File: src/rtl/mc_controller.sv
// Multicycle MIPS control FSM: sequences fetch/decode/execute over a shared ALU and one memory port.
// Build option MEM_WAIT_EN: when defined, memory states wait for mem_ready; otherwise each access takes one cycle.
module mc_controller #(
    parameter int STATE_W = 4
) (
    input  logic               clk,
    input  logic               reset,
    input  logic [5:0]         op,
    input  logic [5:0]         funct,
    input  logic               zero,
    input  logic               mem_ready,
    output logic               mem_req,
    output logic               iord,
    output logic               irwrite,
    output logic               memwrite,
    output logic               pcen,
    output logic [1:0]         pcsrc,
    output logic               alusrca,
    output logic [1:0]         alusrcb,
    output logic [3:0]         alucontrol,
    output logic               regwrite,
    output logic               regdst,
    output logic               memtoreg,
    output logic               lbu,
    output logic               link,
    output logic               illegal,
    output logic [STATE_W-1:0] state
);

    localparam logic [5:0] OP_RTYPE = 6'b000000;
    localparam logic [5:0] OP_J     = 6'b000010;
    localparam logic [5:0] OP_JAL   = 6'b000011;
    localparam logic [5:0] OP_BEQ   = 6'b000100;
    localparam logic [5:0] OP_BNE   = 6'b000101;
    localparam logic [5:0] OP_ADDI  = 6'b001000;
    localparam logic [5:0] OP_ORI   = 6'b001101;
    localparam logic [5:0] OP_LW    = 6'b100011;
    localparam logic [5:0] OP_LBU   = 6'b100100;
    localparam logic [5:0] OP_SW    = 6'b101011;

    localparam logic [5:0] FN_JR    = 6'b001000;
    localparam logic [5:0] FN_ADD   = 6'b100000;
    localparam logic [5:0] FN_SUB   = 6'b100010;
    localparam logic [5:0] FN_AND   = 6'b100100;
    localparam logic [5:0] FN_OR    = 6'b100101;
    localparam logic [5:0] FN_SLT   = 6'b101010;

    localparam logic [3:0] ALU_AND  = 4'b0000;
    localparam logic [3:0] ALU_OR   = 4'b0001;
    localparam logic [3:0] ALU_ADD  = 4'b0010;
    localparam logic [3:0] ALU_SUB  = 4'b0110;
    localparam logic [3:0] ALU_SLT  = 4'b0111;

    typedef enum logic [3:0] {
        S_FETCH  = 4'd0,
        S_DECODE = 4'd1,
        S_MEMADR = 4'd2,
        S_MEMRD  = 4'd3,
        S_MEMWB  = 4'd4,
        S_MEMWR  = 4'd5,
        S_RTEX   = 4'd6,
        S_RTWB   = 4'd7,
        S_BREX   = 4'd8,
        S_IMMEX  = 4'd9,
        S_IMMWB  = 4'd10,
        S_JEX    = 4'd11,
        S_JREX   = 4'd12
    } state_t;

    typedef struct packed {
        logic       mem_req;
        logic       iord;
        logic       irwrite;
        logic       memwrite;
        logic       pcwrite;
        logic       branch;
        logic [1:0] pcsrc;
        logic       alusrca;
        logic [1:0] alusrcb;
        logic [3:0] alucontrol;
        logic       regwrite;
        logic       regdst;
        logic       memtoreg;
        logic       lbu;
        logic       link;
        logic       illegal;
    } ctrl_t;

    state_t cur, nxt;
    ctrl_t  c;
    logic   rdy;
    logic   ne;

`ifdef MEM_WAIT_EN
    assign rdy = mem_ready;
`else
    logic unused_mem_ready;
    assign unused_mem_ready = mem_ready;
    assign rdy = 1'b1;
`endif

    assign ne = (op == OP_BNE);

    always_ff @(posedge clk or negedge reset) begin
        if (!reset) cur <= S_FETCH;
        else        cur <= nxt;
    end

    always_comb begin
        nxt = S_FETCH;
        c   = '0;
        case (cur)
            S_FETCH: begin
                c.mem_req    = 1'b1;
                c.alusrcb    = 2'b01;
                c.alucontrol = ALU_ADD;
                if (rdy) begin
                    c.irwrite = 1'b1;
                    c.pcwrite = 1'b1;
                    nxt       = S_DECODE;
                end else begin
                    nxt = S_FETCH;
                end
            end
            S_DECODE: begin
                // ALU precomputes the branch target while the opcode is decoded
                c.alusrcb    = 2'b11;
                c.alucontrol = ALU_ADD;
                case (op)
                    OP_LW, OP_LBU, OP_SW: nxt = S_MEMADR;
                    OP_RTYPE:             nxt = (funct == FN_JR) ? S_JREX : S_RTEX;
                    OP_BEQ, OP_BNE:       nxt = S_BREX;
                    OP_ADDI, OP_ORI:      nxt = S_IMMEX;
                    OP_J, OP_JAL:         nxt = S_JEX;
                    default: begin
                        c.illegal = 1'b1;
                        nxt       = S_FETCH;
                    end
                endcase
            end
            S_MEMADR: begin
                c.alusrca    = 1'b1;
                c.alusrcb    = 2'b10;
                c.alucontrol = ALU_ADD;
                nxt          = (op == OP_SW) ? S_MEMWR : S_MEMRD;
            end
            S_MEMRD: begin
                c.mem_req = 1'b1;
                c.iord    = 1'b1;
                nxt       = rdy ? S_MEMWB : S_MEMRD;
            end
            S_MEMWB: begin
                c.regwrite = 1'b1;
                c.memtoreg = 1'b1;
                c.lbu      = (op == OP_LBU);
                nxt        = S_FETCH;
            end
            S_MEMWR: begin
                c.mem_req  = 1'b1;
                c.iord     = 1'b1;
                c.memwrite = 1'b1;
                nxt        = rdy ? S_FETCH : S_MEMWR;
            end
            S_RTEX: begin
                c.alusrca = 1'b1;
                nxt       = S_RTWB;
                case (funct)
                    FN_ADD:  c.alucontrol = ALU_ADD;
                    FN_SUB:  c.alucontrol = ALU_SUB;
                    FN_AND:  c.alucontrol = ALU_AND;
                    FN_OR:   c.alucontrol = ALU_OR;
                    FN_SLT:  c.alucontrol = ALU_SLT;
                    default: begin
                        c.alucontrol = ALU_ADD;
                        c.illegal    = 1'b1;
                        nxt          = S_FETCH;
                    end
                endcase
            end
            S_RTWB: begin
                c.regwrite = 1'b1;
                c.regdst   = 1'b1;
                nxt        = S_FETCH;
            end
            S_BREX: begin
                c.alusrca    = 1'b1;
                c.alucontrol = ALU_SUB;
                c.pcsrc      = 2'b01;
                c.branch     = 1'b1;
                nxt          = S_FETCH;
            end
            S_IMMEX: begin
                c.alusrca    = 1'b1;
                c.alusrcb    = 2'b10;
                c.alucontrol = (op == OP_ORI) ? ALU_OR : ALU_ADD;
                nxt          = S_IMMWB;
            end
            S_IMMWB: begin
                c.regwrite = 1'b1;
                nxt        = S_FETCH;
            end
            S_JEX: begin
                c.pcsrc    = 2'b10;
                c.pcwrite  = 1'b1;
                c.link     = (op == OP_JAL);
                c.regwrite = (op == OP_JAL);
                nxt        = S_FETCH;
            end
            S_JREX: begin
                c.pcsrc   = 2'b11;
                c.pcwrite = 1'b1;
                nxt       = S_FETCH;
            end
            default: nxt = S_FETCH;
        endcase
    end

    // Reset forces a quiet control word so no enable can fire while the core is held
    always_comb begin
        mem_req    = c.mem_req;
        iord       = c.iord;
        irwrite    = c.irwrite;
        memwrite   = c.memwrite;
        pcen       = c.pcwrite | (c.branch & (zero ^ ne));
        pcsrc      = c.pcsrc;
        alusrca    = c.alusrca;
        alusrcb    = c.alusrcb;
        alucontrol = c.alucontrol;
        regwrite   = c.regwrite;
        regdst     = c.regdst;
        memtoreg   = c.memtoreg;
        lbu        = c.lbu;
        link       = c.link;
        illegal    = c.illegal;
        if (!reset) begin
            mem_req    = 1'b0;
            iord       = 1'b0;
            irwrite    = 1'b0;
            memwrite   = 1'b0;
            pcen       = 1'b0;
            pcsrc      = 2'b00;
            alusrca    = 1'b0;
            alusrcb    = 2'b00;
            alucontrol = ALU_ADD;
            regwrite   = 1'b0;
            regdst     = 1'b0;
            memtoreg   = 1'b0;
            lbu        = 1'b0;
            link       = 1'b0;
            illegal    = 1'b0;
        end
    end

    assign state = STATE_W'(cur);

endmodule

File: config.mk
export PLATFORM = asap7
export DESIGN_NAME = mc_controller
export DESIGN_NICKNAME = d
export VERILOG_FILES = /design/src/rtl/mc_controller.sv
export SDC_FILE = /design/constraint.sdc
export NUM_CORES = 1
export LEC_CHECK = 0
export ABC_AREA = 1
export BUFFER_PORTS_ARGS = -buffer_cell BUFx2_ASAP7_75t_R
export CAP_MARGIN = 5
export CORE_ASPECT_RATIO = 0.7
export CORE_UTILIZATION = 52
export CORNER = TC
export DETAILED_ROUTE_END_ITERATION = 12
export PLACE_DENSITY = 0.82
export RECOVER_POWER = 100
export SYNTH_ARGS = -nofsm -noshare
export SYNTH_HDL_FRONTEND = slang
export SYNTH_SLANG_ARGS = --single-unit
File: constraint.sdc
# times in ps, capacitances in fF
create_clock -name clk -period 535 [get_ports clk]
set_clock_uncertainty 20 [all_clocks]
set_input_delay 80.25 -clock clk [delete_from_list [all_inputs] [get_ports clk]]
set_output_delay 80.25 -clock clk [all_outputs]
set_load 3 [all_outputs]
# Word-level counts from Yosys, hierarchy flattened
# Cells that the tools add are included.
# W data, S select, Z words.
# op_classes
eq_ne,27
n_mux,39
bitwise,3
n_reduce_logical,15
# ops
operator,n
$eq A6 B6 Y1 const B,8
$pmux W4 S6,1
$mux W1,23
$eq A4 B4 Y1 const B,5
$pmux W4 S5,1
$eq A6 B4 Y1 const B,3
$eq A4 B3 Y1 const B,4
$pmux W4 S4,1
$reduce_or A3 Y1,5
$eq A6 B2 Y1 const B,2
$eq A6 B3 Y1 const B,2
$pmux W2 S3,2
$pmux W3 S4,1
$reduce_or A10 Y1,1
$reduce_or A2 Y1,5
$eq A4 B2 Y1 const B,2
$mux W2,4
$mux W4,2
$logic_not A6 Y1,1
$mux W3,2
$reduce_or A5 Y1,1
$eq A4 B1 Y1 const B,1
$logic_not A4 Y1,1
$pmux W1 S2,2
4 further kinds,4
# word_totals
ff_bits,4
inputBits,16

# Logic depth before layout (Yosys ltp)
# logic_depth
ltp_word,5
depth_mapped,7
mapped_depth_nobuf,7

# Worst setup path after synthesis
# Ideal clock, no wire load.
# synth_timing
path_type,reg-to-output
start,register cur[2] (netlist: state[2])
end,output port alucontrol[1]
arrival_time_ps,224.2
required_ps,434.8
path_slack_ps,210.5
stages_incl_launch_ff,7
path_buffers,0
path_cell_list,DFFASRHQNx1 > NAND2x2 > INVx2 > NAND2x1 > AND3x1 > AND2x2 > OAI21x1
# synth_via
elab_chain_len,4
elab_cells_between_ends,9
# synth_rtl
item,line_no,text
"start, declared",89,"state_t cur, nxt;"
"start signal, assigned",106,else cur <= nxt;
$eq A4 B2 Y1 (tied with other cells),112,case (cur)
$reduce_or A3 Y1 (no line),--,
$pmux W4 S4 (*),112,
$mux W4 (*),235,if (!reset) begin
"end, declared",20,"output logic [3:0] alucontrol,"
# Every way passes the cells marked *; elsewhere a longest branch is shown, timed or not.

# Worst setup path after layout
# Ends and elaborated chain as after synthesis.

==> metrics.log <==
[metrics] H-tree levels: 1
[metrics] share of post-route cells with drive strength above 1: 0.318
[metrics] flop-to-flop setup slack: 266 ps
[metrics] Worst slew margin: 0.744
[metrics] number of standard-cell rows in the floorplan: 16
[metrics] fin area: roughly 19 sq um
[metrics] max_cap viols: 0
[metrics] pin count of the biggest net entering global routing: 16
[metrics] maximum fanout count along the critical path: 5
[metrics] count of TritonRoute iterations in the first routing pass: 2
[metrics] IR Drop Worst-Case VDD: between 1.5 and 2 mV
[metrics] post-synthesis cell count: roughly 150
[metrics] Post-CTS Hold Buffers: 0
[metrics] type of the most critical hold path: input pin to asynchronous set/reset pin
[metrics] share of the core filled with cells in the final layout: 0.669
[metrics] synthesis-stage register bit count: 4
[metrics] number of global-route vias before repair: approximately 1300
[metrics] initial standard-cell utilization of the core: 0.546
[metrics] flip-flop count of the largest register, all copies and words added: 4
[metrics] number of clock sinks: 4
[metrics] Commonest cells post-synth: INVx1, NOR2x1, NAND2x1, NAND3x1, OAI21x1
[metrics] # Post-CTS Setup Buffers: 0
[metrics] insertion delay of the later-clocked pin in the worst-skew pair: about 34 ps
[metrics] clock buffers created by TritonCTS: 3
[metrics] number of buffers inserted by port buffering: 37
[metrics] I/O pin count: 40
[metrics] largest area contributor in the synthesized netlist: NOR2x1
[metrics] unrepaired setup endpoints after global routing: no
[metrics] worst-margin pin slew: a little over 80 ps
[metrics] Die X-Extent: 8.45 microns
[metrics] CTS tree: done
[metrics] remaining routing DRC violations: 0
[metrics] P&R area growth vs syn: 22.4%
[metrics] kind of capture point of the worst setup path: output port
[metrics] antenna-violating nets left: 0
[metrics] worst path required time: between 400 and 500 ps
[metrics] share of Yosys cell area claimed by the top area cell type: 0.138
[metrics] core footprint: between 20 and 30 sq um
[metrics] Die H: between 6 and 7 microns
[metrics] library cells used by synthesis: 28
[metrics] Placed Cells incl. Taps: approximately 220
[metrics] aggregate global routing overflow: 0
[metrics] synthesized area per cell: roughly 0.1 sq um
[metrics] n_diodes: 0
[metrics] DRT M2 WL: approximately 120 microns
[metrics] Setup CP Type: register to output port
[metrics] number of buffers on the longest clock path: 2
[metrics] cell area after placement: 18.8 sq um
[metrics] Clock Pin Slew Worst Setup and Hold Paths: 10 ps
[metrics] sequential area share after synthesis: 0.100
[metrics] fraction of synthesis flops using an asynchronous set or reset pin: 1.00
[metrics] global router's overall resource usage: 0.0743
[metrics] Reg-to-Reg End: state[2]$_DFF_PN0_
[metrics] violation count after the first detailed-routing iteration: 6
[metrics] wire length of the first global-routing pass: roughly 540 microns
[metrics] fin cells: between 200 and 250
[metrics] mean number of vias per cell: 5.78
[metrics] outcome: finished, final reports clean
[metrics] leading register cell type out of synthesis: DFFASRHQNx1
[metrics] total length of routed M3 wires: ~140 microns
[metrics] Worst R2R Path Depth: 7
[metrics] upper clock frequency limit: approximately 2.4 GHz
[metrics] endpoint arrival time on the critical path: between 300 and 400 ps
[metrics] total number of nets in the final design: 210
[metrics] routed wire length: between 300 and 400 microns
[metrics] final critical-path share of the clock period: 0.781
[metrics] Die Outline Area: 55.1 sq um
[metrics] mapped cell area: around 15 sq um
[metrics] Resized cells post-CTS: 0
[metrics] root buf cell: BUFx2
[metrics] final-report setup violation count: 0
[metrics] Critical Path Source Type: register
[metrics] Post-DP HPWL: roughly 280 microns
[metrics] RD Place Congestion: 0.495
[metrics] Leakage: between 15 and 20 nW
[metrics] final sum of negative setup slack: 0 ps
[metrics] R2R Path Start: state[1]$_DFF_PN0_
[metrics] routed wire length on M4: approximately 38 microns
[metrics] time the final worst path needs with I/O delays and setup: 418 ps
[metrics] number of hold-slack violations in the final timing report: 0
[metrics] via count: 1295
[metrics] detail-routed net length per standard cell: ~1.4 microns
[metrics] power per cell area: 6950 nW/um^2
[metrics] highest metal layer used by the detailed router: M5
[metrics] number of pins with negative max-slew slack in the final report: 0
[metrics] warning count from the yosys run: 1
[metrics] leading post-synthesis cells by cell area: NOR2x1, NAND3x1, NAND2x1
[cells in the final DEF, fill, tap and decap left out]
cell and n:
NOR2x2 2, INVx1 29, INVx5 1, BUFx2 40, AO21x1 4, DFFASRHQNx1 4
NAND2x1 21, TIELOx1 1, AND2x4 1, OR3x1 5, OA21x2 1, NAND3x1 11
INVx2 1, AOI21x1 8, TIEHIx1 4, OR2x2 1, AND4x1 3, AND3x1 7
NOR2x1 24, AO21x2 1, OR2x4 1, OAI21x1 10, AND2x2 7, INVx4 2
OA211x2 1, NAND2x2 2
[critical path: stages, from the launching register on]
cell and delay, ps:
DFFASRHQNx1 89, NAND2x1 47, INVx1 32, NAND2x1 27, AND3x1 29, AND2x2 23, OAI21x1 10, BUFx2 25
[final cells by class]
cell class	count	area, sq um
Sequential cell	4	1.52
Inverter	33	1.60
Timing Repair Buffer	37	2.70
Tie cell	5	0.219
Multi-Input combinational cell	110	11.4
Clock buffer	3	0.219
Fill cell	174	9.20
Tap cell	32	0.933
[kinds of logic after synthesis]
| group | synth area share |
|---|---|
| simple gates | 0.590 |
| buf+inv | 0.121 |
| compound gates | 0.183 |
| flops | 0.100 |
| other cells | 0.00577 |
[through the flow]
stage | power [mW] | setup WS [ps] | hold WS (ps)
6_report | 0.129 | 117 | 28.9
5_1_grt | 0.135 | 108 | 28.1
4_1_cts | 0.135 | 142 | 29.3
3_5_place_dp | 0.126 | 167 | 64.7
3_3_place_gp | 0.125 | 171 | 64.5
2_1_floorplan | 0.102 | 211 | 39.1
[where the power goes]
group | leakage (nW) | internal [mW] | switching [mW]
clock network | 0.205 | 0.00563 | 0.00335
logic | 14.8 | 0.0385 | 0.0613
registers | 0.617 | 0.0126 | 0.00755
total | 15.7 | 0.0567 | 0.0722
[worst max path at each step]
stage,from,end,cells past startpoint
after floorplan,state[2]$_DFF_PN0_,alucontrol[1],6
after global placement,op[2],illegal,9
after detailed placement,op[2],illegal,9
after CTS,state[2]$_DFF_PN0_,alucontrol[1],7
after global routing,state[2]$_DFF_PN0_,alucontrol[1],7
final,state[2]$_DFF_PN0_,alucontrol[1],7
[routing by layer]
metal  up-vias  track usage
M7           -            0
M6           0            0
M5           0       0.0269
M4          15       0.0233
M3          76        0.147
M2         656        0.165
M1         548            -
Power figures use the tool's default switching activity.
